`config.mk`:
```
export PLATFORM = ihp-sg13g2
export DESIGN_NAME = bmaxpool_stream
export DESIGN_NICKNAME = d
export VERILOG_FILES = /design/src/rtl/bmaxpool_stream.sv
export SDC_FILE = /design/constraint.sdc
export NUM_CORES = 1
export LEC_CHECK = 0
export ABC_AREA = 1
export BUFFER_PORTS_ARGS = -buffer_cell sg13g2_buf_1
export CAP_MARGIN = 15
export CORE_UTILIZATION = 60
export DETAILED_ROUTE_END_ITERATION = 8
export PLACE_DENSITY = 0.85
export SLEW_MARGIN = 20
export SYNTH_ARGS = -nofsm -noshare
export SYNTH_HDL_FRONTEND = slang
export SYNTH_SLANG_ARGS = --single-unit
```
`constraint.sdc`:
```
create_clock -name clk -period 1.5 [get_ports clk]
set_clock_uncertainty 0.2 [all_clocks]
set_input_delay 0.225 -clock clk [delete_from_list [all_inputs] [get_ports clk]]
set_output_delay 0.225 -clock clk [all_outputs]
set_load 0.03 [all_outputs]
```
`src/rtl/bmaxpool_stream.sv`:
```
// Streaming binary max/min pool: one CH-bit pixel per beat in raster order, one pooled
// pixel per completed POOLxPOOL window, valid/ready on both sides.
module bmaxpool_stream #(
  parameter int unsigned I_W     = 26,
  parameter int unsigned I_H     = 26,
  parameter int unsigned CH      = 1,
  parameter int unsigned POOL    = 2,
  parameter int unsigned POOL_OP = 0
) (
  input  logic          clk,
  input  logic          rst,
  input  logic [CH-1:0] in_data,
  input  logic          in_valid,
  output logic          in_ready,
  output logic [CH-1:0] out_data,
  output logic          out_valid,
  input  logic          out_ready,
  output logic          out_last
);

  localparam int unsigned O_W       = I_W / POOL;
  localparam int unsigned O_H       = I_H / POOL;
  localparam int unsigned ROWS_USED = O_H * POOL;
  localparam int unsigned CW        = $clog2(I_W + 1);
  localparam int unsigned RW        = $clog2(I_H + 1);
  localparam int unsigned PW        = (POOL > 1) ? $clog2(POOL) : 1;
  localparam int unsigned OXW       = $clog2(O_W + 1);
  localparam int unsigned AW        = (O_W > 1) ? $clog2(O_W) : 1;

  logic [CW-1:0]  col_q, col_d;
  logic [RW-1:0]  row_q, row_d;
  logic [PW-1:0]  px_q, px_d;
  logic [PW-1:0]  py_q, py_d;
  logic [OXW-1:0] ox_q, ox_d;
  logic [CH-1:0]  acc_q [O_W];
  logic [CH-1:0]  out_data_q, out_data_d;
  logic           out_valid_q, out_valid_d;
  logic           out_last_q, out_last_d;

  logic           accept;
  logic           in_window;
  logic           win_first;
  logic           win_last;
  logic [CH-1:0]  acc_rd;
  logic [CH-1:0]  acc_op;
  logic [CH-1:0]  pix_val;

  assign in_ready  = !out_valid_q || out_ready;
  assign out_data  = out_data_q;
  assign out_valid = out_valid_q;
  assign out_last  = out_last_q;

  // Window bookkeeping; the first pixel of a window replaces stale accumulator contents.
  always_comb begin
    accept    = in_valid && in_ready;
    in_window = (ox_q < OXW'(O_W)) && (row_q < RW'(ROWS_USED));
    win_first = (px_q == '0) && (py_q == '0);
    win_last  = (px_q == PW'(POOL - 1)) && (py_q == PW'(POOL - 1));
    acc_rd    = acc_q[AW'(ox_q)];
    acc_op    = (POOL_OP != 0) ? (acc_rd & in_data) : (acc_rd | in_data);
    pix_val   = win_first ? in_data : acc_op;
  end

  // Raster position counters; ox saturates at O_W over the cropped right margin.
  always_comb begin
    col_d = col_q;
    row_d = row_q;
    px_d  = px_q;
    py_d  = py_q;
    ox_d  = ox_q;
    if (accept) begin
      if (col_q == CW'(I_W - 1)) begin
        col_d = '0;
        px_d  = '0;
        ox_d  = '0;
        if (row_q == RW'(I_H - 1)) begin
          row_d = '0;
          py_d  = '0;
        end else begin
          row_d = row_q + RW'(1);
          py_d  = (py_q == PW'(POOL - 1)) ? '0 : py_q + PW'(1);
        end
      end else begin
        col_d = col_q + CW'(1);
        if (px_q == PW'(POOL - 1)) begin
          px_d = '0;
          if (ox_q != OXW'(O_W)) ox_d = ox_q + OXW'(1);
        end else begin
          px_d = px_q + PW'(1);
        end
      end
    end
  end

  // Output register: a completing window overrides a same-edge drain, so no bubble.
  always_comb begin
    out_valid_d = out_valid_q;
    out_data_d  = out_data_q;
    out_last_d  = out_last_q;
    if (out_valid_q && out_ready) begin
      out_valid_d = 1'b0;
      out_last_d  = 1'b0;
    end
    if (accept && in_window && win_last) begin
      out_valid_d = 1'b1;
      out_data_d  = pix_val;
      out_last_d  = (ox_q == OXW'(O_W - 1)) && (row_q == RW'(ROWS_USED - 1));
    end
  end

  always_ff @(posedge clk) begin
    if (rst) begin
      col_q       <= '0;
      row_q       <= '0;
      px_q        <= '0;
      py_q        <= '0;
      ox_q        <= '0;
      out_data_q  <= '0;
      out_valid_q <= 1'b0;
      out_last_q  <= 1'b0;
    end else begin
      col_q       <= col_d;
      row_q       <= row_d;
      px_q        <= px_d;
      py_q        <= py_d;
      ox_q        <= ox_d;
      out_data_q  <= out_data_d;
      out_valid_q <= out_valid_d;
      out_last_q  <= out_last_d;
    end
  end

  always_ff @(posedge clk) begin
    if (accept && in_window) acc_q[AW'(ox_q)] <= pix_val;
  end

endmodule

```
Word level (Yosys, flattened, before mapping) --
Memory sizes are Yosys's and may differ from the RTL's. A register that Yosys moved wholly into a read port is not among the register bits. Index checks and enable logic that the tools add are counted.
Storage, ports and cells: word-level logic and storage cells 55, memories 1, bits in latches 0, ROM bits 0, input bits 5, output and inout port bits 4, flip-flop bits (word level) 19, RAM bits 13
Memory list:
- acc_q | depth 13, width 1, read ports 1, clocked after memory_dff 1, wr ports 1, line 35 | logic [CH-1:0] acc_q [O_W];
Cells by class: $lt $le $gt $ge 2, shift operators 0, multiplexer cells 17, divide/modulo/power cells 0, eq/ne operators 4, reductions and logical operators 15, bitwise operators 3, multiply operators 0, add/sub/neg operators 5
Operators by type and width (count):
- 2-to-1 mux 4 bit | 5
- adder 5 x 1 -> 5 bit (second input constant) | 2
- equality test 5 bit (second input constant) | 2
- 2-to-1 mux 1 bit | 10
- 2-to-1 mux 5 bit | 2
- logical AND 1 bit | 8
- nonzero test 2 bit | 3
- < comparator 5 bit (second input constant) | 1
- adder 4 x 1 -> 4 bit (second input constant) | 1
- equality test 4 bit (second input constant) | 1
- < comparator 4 bit (second input constant) | 1
- != test 4 bit (second input constant) | 1
- AND reduction 3 bit | 1
- adder 1 bit (second input constant) | 2
- NOT 1 bit | 2
- AND reduction 2 bit | 1
- zero test 1 bit | 1
- logical OR 1 bit | 1
- OR 1 bit | 1

Logic depth before layout (Yosys ltp) --
Gate-level depths: netlist of the first run.
depth after elaboration 6, depth in mapped cells 11, depth with buffers taken out 10

Worst setup path before layout of the first run --
No wires, ideal clock.
path type register -> register, start point reg out_valid_q, in the netlist out_valid, end point mem acc_q[11], buffers on the path 0, period minus slack after synthesis 1.294 ns, setup time 0.120 ns, cell stages (with the launch flop) 9, arrival time 0.973 ns, slack 0.206 ns, cell sequence dfrbpq_1 -> nand2_2 -> nand2_2 -> nor2_2 -> nand2_2 -> nand2_2 -> nand2_2 -> o21ai_1 -> nand2_1
On the way: cells in the longest elaborated chain, start to end 6
RTL lines:
- start, declared | line 37 | logic out_valid_q, out_valid_d;
- start signal, assigned | line 128 | out_valid_q <= out_valid_d;
- zero test 1 bit | line 48 | assign in_ready = !out_valid_q || out_ready;
- logical OR 1 bit | line 48
- via in_ready | line 14 | output logic in_ready,
- logical AND 1 bit | line 55 | accept = in_valid && in_ready;
- logical AND 1 bit | line 134 | if (accept && in_window) acc_q[AW'(ox_q)] <= pix_val;
- 2-to-1 mux 1 bit | line 134
- 2-to-1 mux 1 bit (not written as such) | line 134
- end, declared | line 35
The timed path passes the listed nets, and every way through them passes these cells.

==> impl_results.md, run 1 <==
* Num ports at 9
* Net Switching at about 0.30 mW
* CTS buffer count at 9
* Slew @ Worst Pin at around 0.19 ns
* DR pass1 iterations at 4
* Reg-to-reg slack, setup at about 0.17 ns
* Commonest non-fill, non-tap cell in the layout: nand2_1
* Clock Path Buffers at 2
* FF+latch count, synth at 36
* Max-fanout violation count at 0
* Worst setup startpoint: col_q[0]$_SDFFE_PP0P_
* Starting Density at 0.637
* Slew headroom at 0.926
* Vias in the first global route at about 1,600
* Metal2 wire length at 2.71 mm
* Peak fanout along the critical path at 4
* Fmax at roughly 750 MHz
* Pwr Total at 1.90 mW
* Die X at around 110 um
* CTS Sinks at 36
* Sequential share of the synthesized area at 0.512
* CTS tree: built
* Highest routed metal layer: Metal4
* Clock-pin transition on the worst setup and hold timing paths at 0.04 ns
* Most frequent cells in the layout: nand2_1 (58), dfrbpq_1 (36), tiehi (36), inv_1 (33), nor2_1 (33)
* Most used DFF post-synth: dfrbpq_1
* CTS H-tree depth at 3
* Vias per cell at 5.18
* Core box area at 0.00541 mm^2
* DR WL/cell at approximately 17 um
* Final Routed Wirelength at 5.25 mm
* Die footprint at between 0.01 and 0.015 mm^2
* Initial antenna violation count at 0
* Fin. Hold Viols at 0
* Reg2reg path depth at 10
* Worst Setup End Kind: register
* Max Cap Viol at 0
* Die span in y at 111 um
* Diode count at 0
* Metal4 wire length at 160 um
* Leak at around 110 nW
* 1st-iter DRT viols at approximately 110
* Area delta synth->final at 14.6%
* Fill cell count at 262
* Synth Area per Inst at between 10 and 15 um^2
* Gr ovfl total at 0
* Worst-Skew Late Latency at roughly 0.22 ns
* Cell area after synthesis at approximately 0.0034 mm^2
* Worst setup SP type: register
* Global placement routability congestion at 0.436
* Reg-to-reg critical path startpoint: col_q[0]$_SDFFE_PP0P_
* Status: completed
* Via count at ~1,600
* Fin crit period at between 1 and 1.5 ns
* Share of the synthesized area in the top cell type at 0.512
* Final setup fails at 0
* Layout cell share with drive strength beyond 1 at 0.0915
* DRC at 0
* Gate power share at 0.055
* HP Class: input pin to register
* Setup total negative slack at 0 ns
* IO buf count at 8
* CTS Root Cell: buf_4
* First-pass GRT wire length at just under 9 mm
* Antenna-violating nets left at 0
* Tcrit/Tclk final at 0.889
* Crit path DAT at roughly 1.2 ns
* Clock power share at 0.234
* Internal cell power at about 1.6 mW
* Final nets at 309
* DP Wirelength at roughly 3.9 mm
* Worst setup path class: register to register
* RSZ-0062 raised after global routing: false
* Synth area leader: dfrbpq_1
* GR Util All Layers at 0.0656
* Dominant cells by area after synthesis: dfrbpq_1 (51%), nand2_1 (12%), nor2_1 (7.0%)
* Syn. warnings at 1
* Mapped Cells at approximately 250
* Largest net degree at the start of global routing at 9
* Sw Share at 0.158
* Sequential share of power at 0.712
* Unique masters post-synth at 25
* Metal3 wire len at between 2 and 2.5 mm
* Max-slew violation count at 0
* Tap Cells at 0
* Power Density at between 400 and 500 mW/mm^2
* Worst EP required at roughly 1.4 ns
* Worst VDD drop at 4950 uV
* Row count at 19
==> cell type report <==
type / instances / area (um^2) / area share
Clock buffer: 9 / 131 / 0.0331
Clock inverter: 4 / 21.8 / 0.00551
Inverter: 32 / 183 / 0.0464
Multi-Input combinational cell: 174 / 1470 / 0.372
Sequential cell: 36 / 1760 / 0.447
Tie cell: 36 / 261 / 0.0662
Timing Repair Buffer: 15 / 120 / 0.0303
==> power groups by stage <==
stage	Sequential, mW	Clock [mW]	Combinational [mW]
after CTS	1.35	0.457	0.101
after global placement	1.37	0	0.0970
after global routing	1.36	0.504	0.117
after floorplan	1.36	0	0.0781
after detailed placement	1.37	0	0.0991
final	1.35	0.444	0.104
==> per-layer routing <==
metal	up-vias	track usage
Metal5	-	0
Metal4	0	0.00118
Metal3	33	0.102
Metal2	667	0.168
Metal1	884	-
==> Yosys cell counts, types with 2 or more instances <==
master,instances
nand2_1,58
dfrbpq_1,36
nor2_1,33
inv_1,29
o21ai_1,17
nor3_1,13
a21oi_1,11
nand3_1,11
nand2_2,7
nor2b_1,7
nor2_2,6
nand2b_1,3
inv_2,2
==> per-stage QoR <==
step | std cells | instance area [um^2] | util | worst slack, ns | hold slack (ns)
after floorplan | 280 | 3700 | - | 0.206 | 0.0712
after global placement | 291 | 3770 | 0.697 | 0.143 | 0.0835
after detailed placement | 291 | 3770 | 0.697 | 0.0742 | 0.0861
after CTS | 305 | 3940 | 0.728 | 0.150 | 0.0152
after global routing | 306 | 3950 | 0.729 | 0.00640 | 0.0226
final | 306 | 3950 | 0.729 | 0.166 | 0.0236
==> what timing repair did <==
action	4_1_cts	5_1_grt
hold buffers	1	0
resized for setup	0	1
setup buffers	0	1
hold endpoints to repair	2	0
endpoints found under the setup margin	0	3
==> worst min-delay path by stage <==
stage	from	endpoint	slack [ns]	depth (start not counted)
final	in_data	out_data$_SDFFE_PP0P_	0.02	3
after floorplan	acc_q[9]$_DFFE_PP_	acc_q[9]$_DFFE_PP_	0.07	2
after global routing	in_data	out_data$_SDFFE_PP0P_	0.02	3
after detailed placement	acc_q[9]$_DFFE_PP_	acc_q[9]$_DFFE_PP_	0.09	2
after CTS	in_data	out_data$_SDFFE_PP0P_	0.02	3
after global placement	acc_q[5]$_DFFE_PP_	acc_q[5]$_DFFE_PP_	0.08	2
==> logic make-up (layout without fill, tap and decap cells) <==
logic type	Yosys count	in the layout	synth area share
and+or+nand+nor	142	142	0.336
xor gates and xnor gates	2	2	0.00843
other	1	36	0.00211
buffers and inverters	34	60	0.0600
DFF	36	36	0.512
AOI/OAI and AO/OA	30	30	0.0811
==> worst max-delay path, cell delays in order, from the launching register on <==
cell and delay [ns]:
dfrbpq_1 0.21, inv_4 0.04, nor3_1 0.09, nand2b_1 0.10
nor2_2 0.11, inv_2 0.08, nand2_1 0.06, inv_1 0.06
nor2_2 0.09, o21ai_1 0.08, a21oi_1 0.09
Power figures use the tool's default switching activity.
==> run 2, diff against run 1 <==
CORE_MARGIN = 22   (was default)
==> impl_results.md, run 2 (synthesized netlist as in run 1, its figures left out) <==
* Sequential share of power at 0.711 (about the same)
* DR WL/cell at 17.1 um (-0.66%)
* Pwr Total at 1.91 mW (+0.19%)
* First-pass GRT wire length at 8.75 mm (-1.3%)
* Commonest non-fill, non-tap cell in the layout: nand2_1
* DP Wirelength at 4.07 mm (+3.2%)
* Internal cell power at 1.60 mW (about the same)
* Fmax at 744 MHz (-0.78%)
* Peak fanout along the critical path at 8 (+4)
* CTS tree: built
* Status: completed
* CTS Sinks at 36 (unchanged)
* Max-slew violation count at 0 (unchanged)
* DR pass1 iterations at 4 (unchanged)
* IO buf count at 8 (unchanged)
* Final Util at 0.725 (-0.00436)
* Metal4 wire length at 83 um (-48%)
* CP peak stage delay at 0.25 ns (+0.04 ns)
* Num ports at 9 (unchanged)
* CP most frequent cell: nand2_1
* Clock power share at 0.236 (+0.002)
* Metal3 wire len at 2.44 mm (+2.3%)
* Power Density at 486 mW/mm^2 (+0.79%)
* Vias in the first global route at 1,589 (+0.063%)
* Antenna-violating nets left at 0 (unchanged)
* Global placement routability congestion at 0.476 (+9.2%)
* Via count at 1,560 (-1.5%)
* CTS Root Cell: buf_4
* Final nets at 307 (-0.65%)
* Max-fanout violation count at 0 (unchanged)
* CTS H-tree depth at 3 (unchanged)
* DRC at 0 (unchanged)
* Worst Setup End Kind: register
* Starting Density at 0.637 (unchanged)
* 1st-iter DRT viols at 63 (-42%)
* Tap Cells at 0 (unchanged)
* Row count at 19 (unchanged)
* CTS buffer count at 9 (unchanged)
* Setup total negative slack at 0 ns (unchanged)
* Final setup fails at 0 (unchanged)
* Worst setup SP type: register
* Slew @ Worst Pin at 0.186 ns (-0.000134 ns)
* Worst-Skew Late Latency at 0.22 ns (about the same)
* Fill cell count at 270 (+3.1%)
* Largest net degree at the start of global routing at 9 (unchanged)
* RSZ-0062 raised after global routing: false
* Final Routed Wirelength at 5.18 mm (-1.3%)
* Die footprint at 0.0143 mm^2 (+17%)
* Slew headroom at 0.926 (about the same)
* Setup repair bufs after CTS at 0 (unchanged)
* Worst EP required at 1.40 ns (about the same)
* Clock-pin transition on the worst setup and hold timing paths at 0.04 ns (about the same)
* GR Util All Layers at 0.0546 (-0.0110)
* Net Switching at 0.306 mW (+1.7%)
* Worst setup path class: register to register
* Metal2 wire length at 2.66 mm (-1.7%)
* Leak at 106 nW (-0.85%)
* HP Class: input pin to register
* Sw Share at 0.160 (+0.00238)
* Max Cap Viol at 0 (unchanged)
* Reg2reg path depth at 11 (+1)
* CTS Hold Bufs at 0 (-1)
* Worst hold stages at 3 (unchanged)
* Most frequent cells in the layout: nand2_1 (58), dfrbpq_1 (36), tiehi (36), inv_1 (33), nor2_1 (33)
* Clock Path Buffers at 2 (unchanged)
* Worst VDD drop at 11,300 uV (+130%)
* Gr ovfl total at 0 (unchanged)
* Critical Path, Cell by Cell: inv_1 -> nand2_1 -> nand3_1 -> nand2_1 -> nand2_1 -> a21oi_1 -> nand2_1 -> nand2_1 -> buf_2 -> nand2_1 -> nand2_1
* Slowest CP cell: dfrbpq_1
* Core box area at 0.00541 mm^2 (unchanged)
* Layout cell share with drive strength beyond 1 at 0.0921 (+0.000602)
* Initial antenna violation count at 0 (unchanged)
* Die span in y at 120 um (+8.1%)
* Gate power share at 0.053 (-0.002)
* Fin. Hold Viols at 0 (unchanged)
* Die X at 120 um (+8.1%)
* Tcrit/Tclk final at 0.896 (+0.00699)
* Vias per cell at 5.13 (-0.87%)
* Fin crit period at 1.34 ns (+0.0105 ns)
* Area delta synth->final at 13.9%
* Crit path DAT at 1.24 ns (+0.02 ns)
* Diode count at 0 (unchanged)
[run 2: cell count changes in the layout (fill, tap and decap cells not counted), sizes merged]
cell         previous run  this run
dlygate4sd3             1         0
buf                    23        22
[run 2: stage by stage]
step / hold slack (ns) / setup slack, ns / instance area (um^2) / instances
floorplan: 0.0712 / 0.206 / 3700 / 280
detailed placement: 0.0888 / 0.0885 / 3770 / 291
CTS: 0.0217 / 0.112 / 3920 / 304
global route: 0.0207 / 0.0229 / 3920 / 304
finish: 0.0252 / 0.156 / 3920 / 304
global placement: 0.0847 / 0.140 / 3770 / 291
[run 2: cell type report]
class                   instances  area [um^2]  share of cell area
clock buffers                   9          131              0.0333
clock inverters                 4         21.8             0.00555
inverters                      32          183              0.0467
multi-input cells             174         1470               0.374
flip-flops and latches         36         1760               0.449
tie cells                      36          261              0.0666
repair buffers                 13         96.2              0.0245
[run 2: path summary, 6_finish.rpt]
kind / start / endpoint / slack, ns
worst max-delay path: register / acc_q[5]$_DFFE_PP_ / 0.16
worst min-delay path: in_data / out_data$_SDFFE_PP0P_ / 0.03
worst max register to register: register / acc_q[5]$_DFFE_PP_ / 0.16
worst min register to register: acc_q[10]$_DFFE_PP_ / acc_q[10]$_DFFE_PP_ / 0.10
[run 2: timing repair]
action | CTS | global route
setup endpoints to repair | 0 | 8
gates resized for setup | 0 | 1
endpoints found under the hold margin | 0 | 0
[run 2: critical path: cells and delay by family, from the launching register on]
family / cells / cell delay [ns]
DFF: 1 / 0.25
and+or+nand+nor: 8 / 0.46
buffers and inverters: 2 / 0.23
AOI/OAI and AO/OA: 1 / 0.09
[run 2: per-layer routing]
| layer | global-route usage | up-vias | part of all wire |
|---|---|---|---|
| Metal1 | - | 881 | - |
| Metal2 | 0.134 | 656 | 0.51 |
| Metal3 | 0.0900 | 23 | 0.47 |
| Metal4 | 0 | 0 | 0.016 |
| Metal5 | 0 | - | 0 |
[run 2: power by group through the flow]
stage	Sequential (mW)	Clock, mW	Combinational (mW)
finish	1.35	0.450	0.101
global route	1.35	0.501	0.115
CTS	1.35	0.462	0.0983
detailed placement	1.37	0	0.0978
global placement	1.37	0	0.0956
floorplan	1.36	0	0.0781
==> run 3, diff against run 2 <==
CORE_ASPECT_RATIO = 1.1   (was default)
==> impl_results.md, run 3 (synthesized netlist as in run 1, its figures left out) <==
* Diode count at 0 (unchanged)
* Die span in y at 123 um (+3.1%)
* Slowest CP cell: dfrbpq_1
* Setup repair bufs after CTS at 0 (unchanged)
* Worst EP required at 1.41 ns (about the same)
* Buf+Inv Stages, Crit Path at 2 (unchanged)
* DP Wirelength at 4.36 mm (+7.1%)
* Via count at 1,614 (+3.5%)
* Worst hold start: in_data
* Largest net degree at the start of global routing at 9 (unchanged)
* Tap Cells at 0 (unchanged)
* Max Cap Viol at 0 (unchanged)
* Vias in the first global route at 1,579 (-0.63%)
* DRC at 0 (unchanged)
* Starting Density at 0.633 (-0.00361)
* Worst setup SP type: register
* Gr ovfl total at 0 (unchanged)
* Slew headroom at 0.930 (+0.00374)
* Num ports at 9 (unchanged)
* Final Util at 0.725 (about the same)
* IO buf count at 8 (unchanged)
* Core box area at 0.00544 mm^2 (+0.57%)
* Global placement routability congestion at 0.467 (-1.8%)
* Area delta synth->final at 14.5%
* Die X at 116 um (-2.9%)
* Final Routed Wirelength at 5.41 mm (+4.4%)
* Crit path max-delay family: simple AND/OR/NAND/NOR gates
* Worst setup path class: register to register
* Status: completed
* Pwr Total at 1.90 mW (about the same)
* Antenna-violating nets left at 0 (unchanged)
* Final nets at 309 (+0.65%)
* RSZ-0062 raised after global routing: false
* CTS Root Cell: buf_4
* Critical Path, Cell by Cell: buf_1 -> nand2_1 -> nand3_1 -> nand3b_1 -> nand3_1 -> nand2_1 -> nand2_1 -> buf_4 -> nand2_1 -> nand2_1
* GR Util All Layers at 0.0563 (+0.00166)
* Post-route setup slack at 0.171 ns (+0.0149 ns)
* Leak at 110 nW (+3.8%)
* Peak fanout along the critical path at 8 (unchanged)
* CTS Hold Bufs at 0 (unchanged)
* CP most frequent cell: nand2_1
* Worst-Skew Late Latency at 0.22 ns (about the same)
* Max-fanout violation count at 0 (unchanged)
* CTS H-tree depth at 3 (unchanged)
* CTS tree: built
* CP peak stage delay at 0.20 ns (-0.05 ns)
* Most frequent cells in the layout: nand2_1 (58), tiehi (36), dfrbpq_1 (35), inv_1 (33), nor2_1 (33)
* Post-cts sizing count at 0 (unchanged)
* Vias per cell at 5.27 (+2.8%)
* Slew @ Worst Pin at 0.176 ns (-0.00938 ns)
* Max-slew violation count at 0 (unchanged)
* DR WL/cell at 17.7 um (+3.7%)
* Layout cell share with drive strength beyond 1 at 0.0948 (+0.00267)
* CTS buffer count at 9 (unchanged)
* HP Class: input pin to register
* Initial antenna violation count at 0 (unchanged)
* Clock Path Buffers at 2 (unchanged)
* Setup total negative slack at 0 ns (unchanged)
* Fmax at 752 MHz (+1.1%)
* Fin crit period at 1.33 ns (-0.0149 ns)
* Crit path DAT at 1.24 ns (about the same)
* Clock-pin transition on the worst setup and hold timing paths at 0.04 ns (about the same)
* Worst Setup End Kind: register
* Worst VDD drop at 2940 uV (-74%)
* Final setup fails at 0 (unchanged)
* CTS Sinks at 36 (unchanged)
* Dpl ws at 0.118 ns (+0.0298 ns)
* Tcrit/Tclk final at 0.886 (-0.00993)
* 1st-iter DRT viols at 90 (+43%)
* First-pass GRT wire length at 9.10 mm (+4.0%)
* Power Density at 483 mW/mm^2 (-0.64%)
* Die footprint at 0.0144 mm^2 (about the same)
* Row count at 20 (+1)
* DR pass1 iterations at 4 (unchanged)
* Commonest non-fill, non-tap cell in the layout: nand2_1
* Fin. Hold Viols at 0 (unchanged)
## run 3: cell count changes in the layout (fill, tap and decap cells not counted)
| cell | previous run | this run |
|---|---|---|
| dfrbpq_1 | 36 | 35 |
| buf_2 | 1 | 0 |
| buf_1 | 12 | 14 |
| dfrbpq_2 | 0 | 1 |
| buf_4 | 9 | 10 |
## run 3: per-stage QoR
step / hold slack, ns / cells / area, um^2
CTS: 0.0324 / 306 / 3940
global route: 0.0261 / 306 / 3950
finish: 0.0355 / 306 / 3950
floorplan: 0.0712 / 280 / 3700
detailed placement: 0.0877 / 293 / 3790
global placement: 0.0867 / 293 / 3790
## run 3: layout make-up
| class | count | area [um^2] |
|---|---|---|
| Multi-Input combinational cell | 174 | 1470 |
| Fill cell | 268 | 1500 |
| Timing Repair Buffer | 15 | 116 |
| Clock inverter | 4 | 21.8 |
| Sequential cell | 36 | 1770 |
| Inverter | 32 | 183 |
| Tie cell | 36 | 261 |
| Clock buffer | 9 | 131 |
## run 3: worst min-delay path, cell delays in order
cell	delay, ns
buf_1	0.07
nor3_1	0.05
nor2b_1	0.04
## run 3: layer usage
metal | GRT usage | routed length [um] | share of wire
Metal5 | 0 | 0 | 0
Metal4 | 0 | 152 | 0.028
Metal3 | 0.0726 | 1940 | 0.36
Metal2 | 0.165 | 3320 | 0.61
## run 3: power by group
group          internal [mW]  switching (mW)
combinational         0.0371          0.0669
clock                  0.227           0.218
sequential              1.34          0.0165
total                   1.60           0.302
## run 3: final timing paths
kind,endpoint,slack (ns),depth (start not counted)
worst min register to register,acc_q[8]$_DFFE_PP_,0.10,2
worst min-delay path,out_data$_SDFFE_PP0P_,0.04,3
worst max-delay path,acc_q[9]$_DFFE_PP_,0.17,10
worst max register to register,acc_q[9]$_DFFE_PP_,0.17,10
